--- config.mk ---
export PLATFORM = ihp-sg13g2
export DESIGN_NAME = ack_req_ctrl
export DESIGN_NICKNAME = d
export VERILOG_FILES = /design/src/rtl/ack_req_ctrl.sv
export SDC_FILE = /design/constraint.sdc
export NUM_CORES = 1
export LEC_CHECK = 0
export ABC_AREA = 1
export BUFFER_PORTS_ARGS = -buffer_cell sg13g2_buf_2
export CAP_MARGIN = 15
export CORE_UTILIZATION = 49
export CTS_CLUSTER_SIZE = 4
export DETAILED_ROUTE_END_ITERATION = 8
export GPL_TIMING_DRIVEN = 0
export PLACE_DENSITY = 0.75
export SLEW_MARGIN = 20
export SYNTH_ARGS = -nofsm -noshare
export SYNTH_HDL_FRONTEND = slang
export SYNTH_SLANG_ARGS = --single-unit
--- constraint.sdc ---
create_clock -name clk -period 1.1 [get_ports clk]
set_input_delay 0.055 -clock clk [delete_from_list [all_inputs] [get_ports clk]]
set_output_delay 0.055 -clock clk [all_outputs]
set_load 0.005 [all_outputs]
--- src/rtl/ack_req_ctrl.sv ---
// rtl/ack_req_ctrl.sv - per-source ACK request controller with pending count, holdoff and error flags
// One instance per ACK bus source; queues completions and requests the bus once per pending ACK.
module ack_req_ctrl #(
  parameter int PEND_W  = 3,
  parameter int HOLDOFF = 2,
  parameter int TIMEOUT = 255
) (
  input  logic              clk,
  input  logic              rst_n,
  input  logic              done_pulse,
  input  logic              ack_ready,
  input  logic              clr_err,
  output logic              req,
  output logic              ack_sent,
  output logic [PEND_W-1:0] pend_count,
  output logic              overflow,
  output logic              timeout_err
);

  typedef enum logic [1:0] {S_IDLE, S_REQ, S_HOLD} state_t;

  localparam logic [PEND_W-1:0] PEND_MAX  = '1;
  localparam logic [PEND_W-1:0] PEND_ONE  = PEND_W'(1);
  localparam logic [3:0]        HOLD_LOAD = 4'(HOLDOFF - 1);
  localparam logic [15:0]       WAIT_LAST = 16'(TIMEOUT - 1);

  state_t            r_state;
  state_t            w_state_nxt;
  logic [PEND_W-1:0] r_pend;
  logic [PEND_W-1:0] w_pend_nxt;
  logic [3:0]        r_hold;
  logic [15:0]       r_wait;
  logic              r_req;
  logic              r_overflow;
  logic              r_timeout;
  logic              w_grant;
  logic              w_ovf_set;
  logic              w_tmo_set;

  assign w_ovf_set = done_pulse && (r_pend == PEND_MAX) && !w_grant;
  // Fires once, on the ungranted REQ cycle that brings the wait count up to TIMEOUT.
  assign w_tmo_set = (r_state == S_REQ) && !ack_ready && (r_wait == WAIT_LAST);

  always_comb begin
    w_pend_nxt = r_pend;
    if (done_pulse && !w_grant && (r_pend != PEND_MAX)) begin
      w_pend_nxt = r_pend + PEND_ONE;
    end else if (!done_pulse && w_grant) begin
      w_pend_nxt = r_pend - PEND_ONE;
    end
  end

  always_comb begin
    w_state_nxt = r_state;
    w_grant     = 1'b0;
    case (r_state)
      S_IDLE: begin
        if ((r_pend != '0) || done_pulse) w_state_nxt = S_REQ;
      end
      S_REQ: begin
        w_grant = ack_ready;
        if (ack_ready) w_state_nxt = S_HOLD;
      end
      S_HOLD: begin
        if (r_hold == 4'd0) w_state_nxt = (w_pend_nxt != '0) ? S_REQ : S_IDLE;
      end
      default: w_state_nxt = S_IDLE;
    endcase
  end

  always_ff @(posedge clk or negedge rst_n) begin
    if (!rst_n) begin
      r_state    <= S_IDLE;
      r_req      <= 1'b0;
      r_pend     <= '0;
      r_hold     <= 4'd0;
      r_wait     <= 16'd0;
      r_overflow <= 1'b0;
      r_timeout  <= 1'b0;
    end else begin
      r_state <= w_state_nxt;
      r_req   <= (w_state_nxt == S_REQ);
      r_pend  <= w_pend_nxt;
      if (w_grant) begin
        r_hold <= HOLD_LOAD;
      end else if ((r_state == S_HOLD) && (r_hold != 4'd0)) begin
        r_hold <= r_hold - 4'd1;
      end
      // Wait count is only non-zero inside REQ, so entering REQ always starts from 0.
      if ((r_state == S_REQ) && !ack_ready) begin
        if (r_wait != 16'hFFFF) r_wait <= r_wait + 16'd1;
      end else begin
        r_wait <= 16'd0;
      end
      r_overflow <= w_ovf_set || (r_overflow && !clr_err);
      r_timeout  <= w_tmo_set || (r_timeout && !clr_err);
    end
  end

  assign req         = r_req;
  assign ack_sent    = w_grant;
  assign pend_count  = r_pend;
  assign overflow    = r_overflow;
  assign timeout_err = r_timeout;

endmodule

; After elaboration in Yosys (flattened, before gate mapping)
; Cells that the tools add are included.
[classes]
n_addsub = 4
eq_ne = 8
mux = 12
reduce_logical = 23
[op_table]
columns = cell, count
row1 = $mux 16, 2
row2 = $add 16x1->16 const B, 1
row3 = $eq 16x8->1 const B, 1
row4 = $ne 16x16->1 const B, 1
row5 = $logic_and 1x1->1, 10
row6 = $mux 4, 2
row7 = $mux 2, 3
row8 = $mux 3, 2
row9 = $pmux 2 s3, 1
row10 = $reduce_bool 3->1, 2
row11 = $eq 2x1->1 const B, 2
row12 = $logic_not 1->1, 4
row13 = $logic_not 4->1, 1
row14 = $reduce_bool 4->1, 1
row15 = $sub 4x1->4 const B, 1
row16 = $add 3x1->3 const B, 1
row17 = $eq 3x3->1 const B, 1
row18 = $logic_or 1x1->1, 3
row19 = $ne 3x3->1 const B, 1
row20 = $sub 3x1->3 const B, 1
row21 = $eq 2x2->1 const B, 1
row22 = $logic_not 2->1, 1
row23 = $mux 1, 2
row24 = $ne 2x1->1 const B, 1
row25 = $reduce_bool 2->1, 1
[totals]
ff_bits = 28
input_bits = 5
out_inout_bits = 7
wordCells = 54

; Logic depth before layout (Yosys ltp)
; Gate-level depths: netlist (run 1).
[logic_depth]
depth_word = 11
mapped_depth = 11
depth_no_buf = 10

; Worst setup path after synthesis (run 1)
; OpenSTA, ideal clock, no wires.
[synth_path]
path_kind = register to register
start = reg r_wait[0]
end = reg r_wait[12]
setup_ns = 0.123
t_arrival_ns = 1.096
t_required_ns = 0.977
setup_slack_ns = -0.119
path_stages_with_launch = 9
path_buffers = 0
period_less_slack_ns = 1.219
cell_sequence = dfrbpq_1 nand2_2 nor2_2 nand3_1 nor3_2 nand3_1 nor3_2 nand3_1 nand2_1
[synth_between]
elab_chain_len = 3
elab_cells_between_ends = 5
classes_between = add/sub (1) / eq/ne (2) / mux (2)
[synth_lines]
columns = item, line_no
row1 = from (decl), 32  ; logic [15:0] r_wait;
row2 = from (signal assigned), 91  ; if (r_wait != 16'hFFFF) r_wait <= r_wait + 16'd1;
row3 = $add 16x1->16, 91
row4 = $mux 16, 91
row5 = $mux 16, 90  ; if ((r_state == S_REQ) && !ack_ready) begin
; Several ways; a longest one is shown, not always the timed one. The select of a mux whose other input is x is not followed.
; A chain may end at the register's enable or synchronous reset.

; Worst setup path after layout (run 1)
[layout_path]
start = reg r_wait[4]
end = reg r_wait[2]
[layout_between]
elab_chain_len = 2
[layout_lines]
columns = item, line_no
row1 = $ne 16x16->1, 91
row2 = $ne 2x1->1 (no line), n/a
; No other way between the ends.

==> results of run 1 <==
## report_power, final
part,internal (uW),switching [uW],total (uW)
clock network,192,222,414
registers,1550,104,1660
logic,258,350,608
## stage by stage
step	std cells	setup TNS [ns]	hold WS, ns	setup WS, ns
final	238	-2.11	0.129	-0.188
after global routing	238	-3.54	0.135	-0.272
after CTS	230	-1.62	0.0992	-0.141
after detailed placement	185	-4.98	0.212	-0.414
after global placement	179	-4.10	0.209	-0.360
after floorplan	168	-0.805	0.136	-0.0897
## placed cells by master (no fill, tap or decap), drive strengths merged
cell	synthesis	routed
nor3	9	9
dfrbpq	27	27
xor2	2	2
a21o	1	1
and3	1	1
o21ai	9	9
nand2	30	30
and2	1	1
nand4	4	4
nor2b	1	1
a22oi	1	1
a21oi	13	13
dlygate4sd3	0	1
xnor2	1	1
nand2b	7	7
inv	26	27
nor4	2	2
nand3	14	14
nand3b	1	1
nor2	16	16
buf	2	70
## layout make-up
cell class,instances,area (um2)
plain buffers,2,18.1
clock buffers,7,87.1
clock inverters,1,5.44
fillers,245,1570
inverters,26,149
multi-input cells,113,1130
flip-flops and latches,27,1340
repair buffers,62,532
## routing by layer
| metal | global-route usage [%] | share of wire (%) |
|---|---|---|
| Metal2 | 18.3 | 57 |
| Metal3 | 8.77 | 37 |
| Metal4 | 0.651 | 6.6 |
| Metal5 | 0 | 0.11 |
## kinds of logic (layout without fill, tap and decap cells)
group | Yosys count | after routing
compound gates | 24 | 24
buf+inv | 28 | 98
xor+xnor | 3 | 3
simple gates | 86 | 86
flops | 27 | 27
## path summary, 6_finish.rpt
path / startpoint / to
max in group asynchronous: rst_n / r_wait[3]$_DFFE_PN0P_
worst max register to register: r_wait[4]$_DFFE_PN0P_ / r_wait[2]$_DFFE_PN0P_
worst min-delay path: ack_ready / r_wait[12]$_DFFE_PN0P_
min in group asynchronous: rst_n / r_wait[8]$_DFFE_PN0P_
worst max-delay path: r_wait[4]$_DFFE_PN0P_ / r_wait[2]$_DFFE_PN0P_
worst min register to register: r_hold[2]$_DFFE_PN0P_ / r_hold[2]$_DFFE_PN0P_
## registers in the layout, summed over array words and instances (netlist names)
name         flops
req              1
overflow         1
r_wait          16
pend_count       3
r_hold           4
timeout_err      1
r_state          1
## worst min-delay path, stage by stage
cell and delay (ns):
buf_2 0.06, nor3_2 0.07, nand3b_1 0.07, nand2_2 0.05
## repair_timing
action	4_1_cts	5_1_grt
hold buffers	1	0
endpoints found under the hold margin	1	0
setup buffers	38	13
setup endpoints to repair	17	19
gates resized for setup	18	27
pin swaps	14	19
==> reports/qor.yml, run 1 <==
path_cells: "nand2_2, nor2_2, nand3_1, nor3_2, nand3_1, nor3_2, nand3_1, buf_2, nand2_2"
grt_pass1_wl_um: 8000
ys_ff_latch: 27
metal4WireLength_um: 349
grt_usage_pct: 6.61
slowest_stage: "dfrbpq_2"
syn2layout_area_growth_pct: 30.7
die_w_um: 106
synth_comb_area_leader: "simple AND/OR/NAND/NOR gates"
path_buf_inv: 1
final_cell_area_um2: 3260
setup_viol: 16
clk_pin_slew_ns: 0.05
rr_worst_depth: 9
grt_pass1_vias: 1344
ys_seq_area_share_pct: 53.1
crit_arrival_ns: 1.37
yosys.area_share.simple_pct: 29.9
port_buffers: 11
synth_most_common_cell: "nand2_1"
synth_mux_area_share_pct: 0
fin_ws_ns: -0.188
drv_fanout: 0
syn_avg_cell_area_um2: 14.8
utilization_pct: 67.4
rsz0062_at_grt: "true"
start_kind: "flop"
grt_overflow_total: 0
synth_flop_cell: "dfrbpq_1"
relSlewSlack_pct: 90.5
synth.distinct_cells: 25
clockBufferDepth: 2
path_class: "flop to flop"
synth_area_leaders: "dfrbpq_1 53%, nand2_1 8.2%, inv_1 5.7%, nand3_1 5.1%, a21oi_1 4.7%"
synth_nets: 173
cellPowerDensity_nw_per_um2: 822
synthCells: 168
root_buffer: "buf_4"
slew_viol_final: 0
start_util_pct: 51.6
clock_skew_ns: 0.00351
critPathMaxFanout: 3
placed_area_um2: 2640
cts_made_buffers: 5
clk_latency_ns: 0.20
die_area_um2: 11300
drcViolationCount: 0
vdd_drop_max_mv: 8.21
violations: "negative setup slack"
total_power_uw: 2680
outcome: "finished, violations left"
netlist_area_um2: 2490
cts_sinks: 27
yosysTopAreaCell: "dfrbpq_1"
htreeDepth: 2
rrSetupSlack_ns: -0.19
crit_path_end_kind: "flop"
slowest_delay_ns: 0.20
cp.required_ns: 1.18
wire_per_inst_um: 22.3
ant_nets: 0
layout-drive-gt1-share_pct: 29.4
final_hold_viol_count: 0
clock.fmax_ghz: 0.777
cts_tree: "built"
post-route-min-period_ns: 1.29
synth_compound_area_share_pct: 8.95
synth_warnings: 1
whs_path_depth: 4
fin_crit_sh_pct: 117
gp_congestion: 0.475
die_h_um: 106
drtPass1Iterations: 4
maxCapViolations: 0
fin_nets: 242
antenna_found_initial: 0
core_um2: 4830
crit_top_cell: "nand3_1"
routed_wl_um: 5300
io_pins: 12
cp.depth: 9
worst_pin_slew_ns: 0.239
antenna_cells: 0
route.metal3.wl_um: 1940
fp-row-count: 18
routedLengthmetal2_um: 3000
leakagePower_uw: 0.117
vias: 1443
critPathTopFamily: "simple AND/OR/NAND/NOR gates"
via_per_inst: 6.06
first_iter_violations: 109
ys_top_cells_by_count: "28 x nand2_1, 27 x dfrbpq_1, 26 x inv_1, 15 x nor2_1, 14 x nand3_1"
dp_hpwl_um: 3020
synthXorXnorAreaFrac_pct: 1.75
synth_top_cell_area_share_pct: 53.1
nWellTaps: 0
grt_max_degree: 9
hp-class: "input port to flop"
No activity file was read; power rests on OpenSTA's default activity.
==> run 2: changes to the inputs <==
- PLACE_DENSITY: 0.75 -> 0.73
- REMOVE_ABC_BUFFERS: default -> 1
- clock period: 1.1 -> 1.2 ns (I/O delays scaled with it)
==> run 2 against run 1 <==
Compared with the run above:
- the flow still finishes with violations (negative setup slack)
- final area fell by 9.3%
- power down 14%
- flip-flop and latch count unchanged
- utilization decreased by 6.3 points
- via count fell by 13%
==> reports/qor.yml, run 2 (synthesis gave the netlist of run 1 again) <==
grt_max_degree: 9
hold_end: "timeout_err$_DFF_PN0_"
combPwrFrac_pct: 19.9
grt_usage_pct: 5.42
dp_hpwl_um: 2880
p_int_uw: 1760
clock.fmax_ghz: 0.827
r2r-end: "r_wait[11]$_DFFE_PN0P_"
violations: "negative setup slack"
vias: 1257
wire_per_inst_um: 19.3
cellPowerDensity_nw_per_um2: 782
fill_cells: 250
nWellTaps: 0
ant_nets: 0
post-route-min-period_ns: 1.21
grt_overflow_total: 0
regArea_um2: 1340
via_per_inst: 5.87
first_iter_violations: 57
gp_congestion: 0.455
seqPwrFrac_pct: 64.9
cts_made_buffers: 5
final_common_cell: "inv_1"
syn2layout_area_growth_pct: 18.6
crit_arrival_ns: 1.28
critPathMaxFanout: 3
start_util_pct: 51.6
hold_slack_ns: 0.0207
drtPass1Iterations: 4
slew_viol_final: 0
crit_path_end_kind: "flop"
layout-drive-gt1-share_pct: 20.1
rsz0062_at_grt: "true"
path_cells: "nand2_2, nor2_2, nand3_1, buf_4, nor3_2, buf_1, and2_1, nand4_1, a21oi_1"
antenna_found_initial: 0
clkPwrFrac_pct: 15.2
root_buffer: "buf_4"
cts_sinks: 27
grt_pass1_wl_um: 6690
multi_input_area_um2: 1050
leakagePower_uw: 0.132
grt_pass1_vias: 1184
largest_reg_flops: 16
hp-class: "input port to flop"
routed_wl_um: 4120
outcome: "finished, violations left"
clk_latency_ns: 0.20
fin_nets: 220
die_w_um: 106
switching_share_pct: 23.7
io_pins: 12
drcViolationCount: 0
drv_fanout: 0
maxCapViolations: 0
hold_start: "clr_err"
rrSetupSlack_ns: -0.009
vdd_drop_max_mv: 5.58
start_kind: "flop"
final_cell_mix: "27 x inv_1, 26 x buf_1, 23 x nand2_1"
path_class: "flop to flop"
fp-row-count: 18
die_h_um: 106
clk_pin_slew_ns: 0.05
port_buffers: 11
setup_viol: 3
fin_crit_sh_pct: 101
power_switching_uw: 547
worst_pin_slew_ns: 0.235
top_register: "r_wait"
whs_path_depth: 2
core_um2: 4830
final_hold_viol_count: 0
cp.required_ns: 1.28
relSlewSlack_pct: 90.6
htreeDepth: 2
antenna_cells: 0
clockBufferDepth: 2
slowest_stage: "dfrbpq_2"
slowest_delay_ns: 0.20
r2r-start: "r_wait[2]$_DFFE_PN0P_"
tns_ns: -0.0218
rr_worst_depth: 9
cts_tree: "built"
clock_skew_ns: 0.00965
die_area_um2: 11300
fin_ws_ns: -0.00895
run 2: cell types whose count changed in the layout (fill, tap and decap cells not counted), sizes merged:
cell	before	now
dlygate4sd3	1	0
buf	70	47
run 2: routing by layer:
| metal | vias up | track usage, % | wire, um |
|---|---|---|---|
| Metal1 | 662 | - | - |
| Metal2 | 569 | 14.0 | 2270 |
| Metal3 | 26 | 8.34 | 1770 |
| Metal4 | 0 | 0 | 85 |
| Metal5 | - | 0 | 0 |
run 2: stage by stage:
step	utilization (%)	setup WS [ns]	power (uW)	std cells	cell area (um2)
after detailed placement	54.4	-0.302	1950	184	2630
final	61.1	-0.00895	2310	214	2960
after global placement	53.3	-0.401	1920	177	2580
after CTS	59.1	0.00102	2310	204	2860
after floorplan	-	-0.0333	1780	166	2480
after global routing	61.1	-0.109	2420	214	2960
run 2: how the worst max path moves through the flow:
stage	start	end	slack, ns	cells after the start
final	r_wait[2]$_DFFE_PN0P_	r_wait[11]$_DFFE_PN0P_	-0.009	9
after global routing	r_wait[2]$_DFFE_PN0P_	r_wait[4]$_DFFE_PN0P_	-0.11	10
after global placement	req$_DFF_PN0_	r_wait[13]$_DFFE_PN0P_	-0.40	6
after floorplan	r_wait[0]$_DFFE_PN0P_	r_wait[7]$_DFFE_PN0P_	-0.03	8
after detailed placement	r_wait[0]$_DFFE_PN0P_	r_wait[7]$_DFFE_PN0P_	-0.30	8
after CTS	r_wait[6]$_DFFE_PN0P_	r_wait[13]$_DFFE_PN0P_	0.001	10
run 2: repair_timing:
item	CTS	global route
pin swaps	5	8
setup endpoints to repair	16	15
resized for setup	10	8
endpoints found under the hold margin	0	0
setup buffers	14	11
hold buffers	0	0
run 2: area by class of cell:
class                   count  share of cell area, %
repair buffers             42                   11.8
flip-flops and latches     27                   45.2
inverters                  26                   4.79
clock buffers               5                   2.46
clock inverters             1                  0.184
multi-input cells         113                   35.5
run 2: power by group through the flow:
stage               sequential, uW  combinational (uW)  clock [uW]
floorplan                     1510                 268           0
global placement              1520                 399           0
detailed placement            1520                 425           0
CTS                           1500                 452         354
global route                  1520                 517         387
finish                        1500                 459         350
run 2: critical path, delay by kind of cell, from the launching register on:
kind	cells	cell delay (ns)
flops	1	0.20
simple gates	6	0.57
buf+inv	2	0.21
compound gates	1	0.11
==> run 3: changes to the inputs <==
--- a/config.mk
+++ b/config.mk
@@ -6,5 +6,5 @@
 export NUM_CORES = 1
 export LEC_CHECK = 0
-export ABC_AREA = 1
+export ABC_AREA = 0
 export BUFFER_PORTS_ARGS = -buffer_cell sg13g2_buf_2
 export CAP_MARGIN = 15
@@ -13,5 +13,5 @@
 export DETAILED_ROUTE_END_ITERATION = 8
 export GPL_TIMING_DRIVEN = 0
-export PLACE_DENSITY = 0.73
+export PLACE_DENSITY = 0.72
 export REMOVE_ABC_BUFFERS = 1
 export SLEW_MARGIN = 20
==> constraint.sdc (replaced) <==
create_clock -name clk -period 1.2 [get_ports clk]
set_input_delay 0 -clock clk [delete_from_list [all_inputs] [get_ports clk]]
set_output_delay 0 -clock clk [all_outputs]
set_load 0.005 [all_outputs]
==> run 3 against run 2 <==
Compared with the run above:
- the flow now finishes without violations
- power shrank 7.8%
- fmax grew 7.2%
- synthesized cell count shrank 6.5%
- global-route usage grew 0.18 points
- cell count shrank 13%
- clock skew shrank 0.0058 ns
- clock power shrank 4%
- non-clock buffer count shrank 17
- final area shrank 2.1%
- largest cell class unchanged
==> reports/qor.yml, run 3 <==
outcome: "finished, final reports clean"
grt_overflow_total: 0
worst_pin_slew_ns: 0.298
syn2layout_area_growth_pct: 11.4
clkPwrFrac_pct: 15.8
ys_ff_latch: 27
fin_nets: 192
crit_path_end_kind: "flop"
route.metal3.wl_um: 1700
tns_ns: 0
grt_pass1_wl_um: 7080
crit_arrival_ns: 1.18
first_iter_violations: 128
rr_worst_depth: 6
fp-row-count: 18
synth_flop_cell: "dfrbpq_1"
cp.required_ns: 1.25
synth_warnings: 1
ant_nets: 0
synth_area_leaders: "dfrbpq_1 51%, a21oi_1 5.9%, o21ai_1 4.2%, nor3_1 3.8%, nor2_1 3.6%"
synthCells: 157
p_int_uw: 1680
antenna_found_initial: 0
relSlewSlack_pct: 88.1
cts_sinks: 27
slowest_delay_ns: 0.23
die_area_um2: 11600
seqPwrFrac_pct: 68.0
final_common_cell: "dfrbpq_1"
yosysTopAreaCell: "dfrbpq_1"
largest_reg_flops: 16
drv_fanout: 0
clock.fmax_ghz: 0.887
path_class: "flop to flop"
slowest_stage: "dfrbpq_1"
port_buffers: 11
hp-class: "input port to flop"
grt_usage_pct: 5.60
die_h_um: 108
final_cell_mix: "25 x dfrbpq_1, 17 x a21oi_1, 14 x buf_2"
power_switching_uw: 455
clockBufferDepth: 2
nWellTaps: 0
root_buffer: "buf_4"
final_cell_area_um2: 2890
io_pins: 12
cts_tree: "built"
post-route-min-period_ns: 1.13
gp_congestion: 0.471
whs_path_depth: 3
rsz0062_at_grt: "false"
placed_area_um2: 2750
antenna_cells: 0
die_w_um: 108
slew_viol_final: 0
synth.distinct_cells: 25
grt_pass1_vias: 1203
setup_viol: 0
path_cells: "nand4_1, buf_2, nor4_2, buf_4, a21oi_1, nor3_1"
wire_per_inst_um: 22.5
synth_most_common_cell: "dfrbpq_1"
fin_crit_sh_pct: 94.0
via_per_inst: 6.69
maxCapViolations: 0
combPwrFrac_pct: 16.3
vias: 1245
htreeDepth: 2
cellPowerDensity_nw_per_um2: 737
clk_pin_slew_ns: 0.05
cts_made_buffers: 5
start_kind: "flop"
top_register: "r_wait"
critPathMaxFanout: 8
switching_share_pct: 21.3
utilization_pct: 58.6
routedLengthmetal2_um: 2290
synth_top_cell_area_share_pct: 50.9
metal4WireLength_um: 192
core_um2: 4930
ys_seq_area_share_pct: 50.9
clock_skew_ns: 0.00381
clk_latency_ns: 0.19
grt_max_degree: 9
routed_wl_um: 4180
ys_top_cells_by_count: "27 x dfrbpq_1, 17 x a21oi_1, 13 x nor2_1, 12 x o21ai_1, 11 x nor3_1"
dp_hpwl_um: 3030
vdd_drop_max_mv: 6.53
syn_avg_cell_area_um2: 16.5
final_hold_viol_count: 0
drtPass1Iterations: 4
drcViolationCount: 0
hold_buffers: 0
start_util_pct: 52.6
layout-drive-gt1-share_pct: 15.6
hold_slack_ns: 0.00929
netlist_area_um2: 2600
fill_cells: 265
leakagePower_uw: 0.139
[run 3: changes by cell type in the layout (fill, tap and decap cells not counted), sizes merged, moves of 4 or more]
cell / delta
a21oi: +6
and4: +4
buf: -17
inv: -16
mux2: +4
nand2: -24
nand3: -4
nor4: +4
or3: +6
[run 3: logic make-up after synthesis]
kind of cell | synth area share (%)
buf+inv | 2.66
simple gates | 31.0
flops | 50.9
mux | 2.80
compound gates | 12.6
[run 3: path summary, 6_finish.rpt]
check | slack (ns) | to | from
worst max-delay path | 0.07 | r_wait[14]$_DFFE_PN0P_ | r_wait[6]$_DFFE_PN0P_
worst min-delay path | 0.009 | timeout_err$_DFF_PN0_ | clr_err
worst max register to register | 0.07 | r_wait[14]$_DFFE_PN0P_ | r_wait[6]$_DFFE_PN0P_
worst min register to register | 0.30 | overflow$_DFF_PN0_ | overflow$_DFF_PN0_
max in group asynchronous | 0.83 | r_wait[11]$_DFFE_PN0P_ | rst_n
min in group asynchronous | 0.27 | r_wait[5]$_DFFE_PN0P_ | rst_n
[run 3: power groups by stage]
stage / sequential, uW / combinational (uW) / clock (uW)
6_report: 1450 / 347 / 336
5_1_grt: 1460 / 396 / 374
4_1_cts: 1450 / 348 / 346
3_5_place_dp: 1460 / 346 / 0
3_3_place_gp: 1450 / 321 / 0
2_1_floorplan: 1440 / 210 / 0
[run 3: metal layers]
metal	global-route usage (%)	part of all wire [%]	vias to the layer above
Metal1	-	-	656
Metal2	15.6	55	548
Metal3	7.63	41	41
Metal4	0.212	4.6	0
Metal5	0	0	-
[run 3: area by class of cell]
class	count	area (um2)	area share, %
Sequential cell	27	1330	45.9
Clock buffer	5	72.6	2.51
Timing Repair Buffer	25	221	7.65
Inverter	10	54.4	1.88
Multi-Input combinational cell	118	1210	41.9
Clock inverter	1	5.44	0.188
[run 3: repair_timing]
action / in CTS / in global routing
setup buffers: 5 / 0
endpoints found under the setup margin: 15 / 8
pin swaps: 3 / 2
gates cloned: 0 / 0
gates resized for setup: 1 / 4
[run 3: per-stage QoR]
stage	cells	setup WS, ns	total power, uW
6_report	186	0.0721	2130
5_1_grt	186	0.00495	2230
4_1_cts	186	0.0462	2140
3_5_place_dp	175	-0.223	1810
3_3_place_gp	166	-0.152	1780
2_1_floorplan	155	0.0352	1650
[run 3: critical path: cells and delay by family, from the launching register on]
family	cells	cell delay, ns
compound gates	1	0.08
flops	1	0.23
simple gates	3	0.40
buf+inv	2	0.27
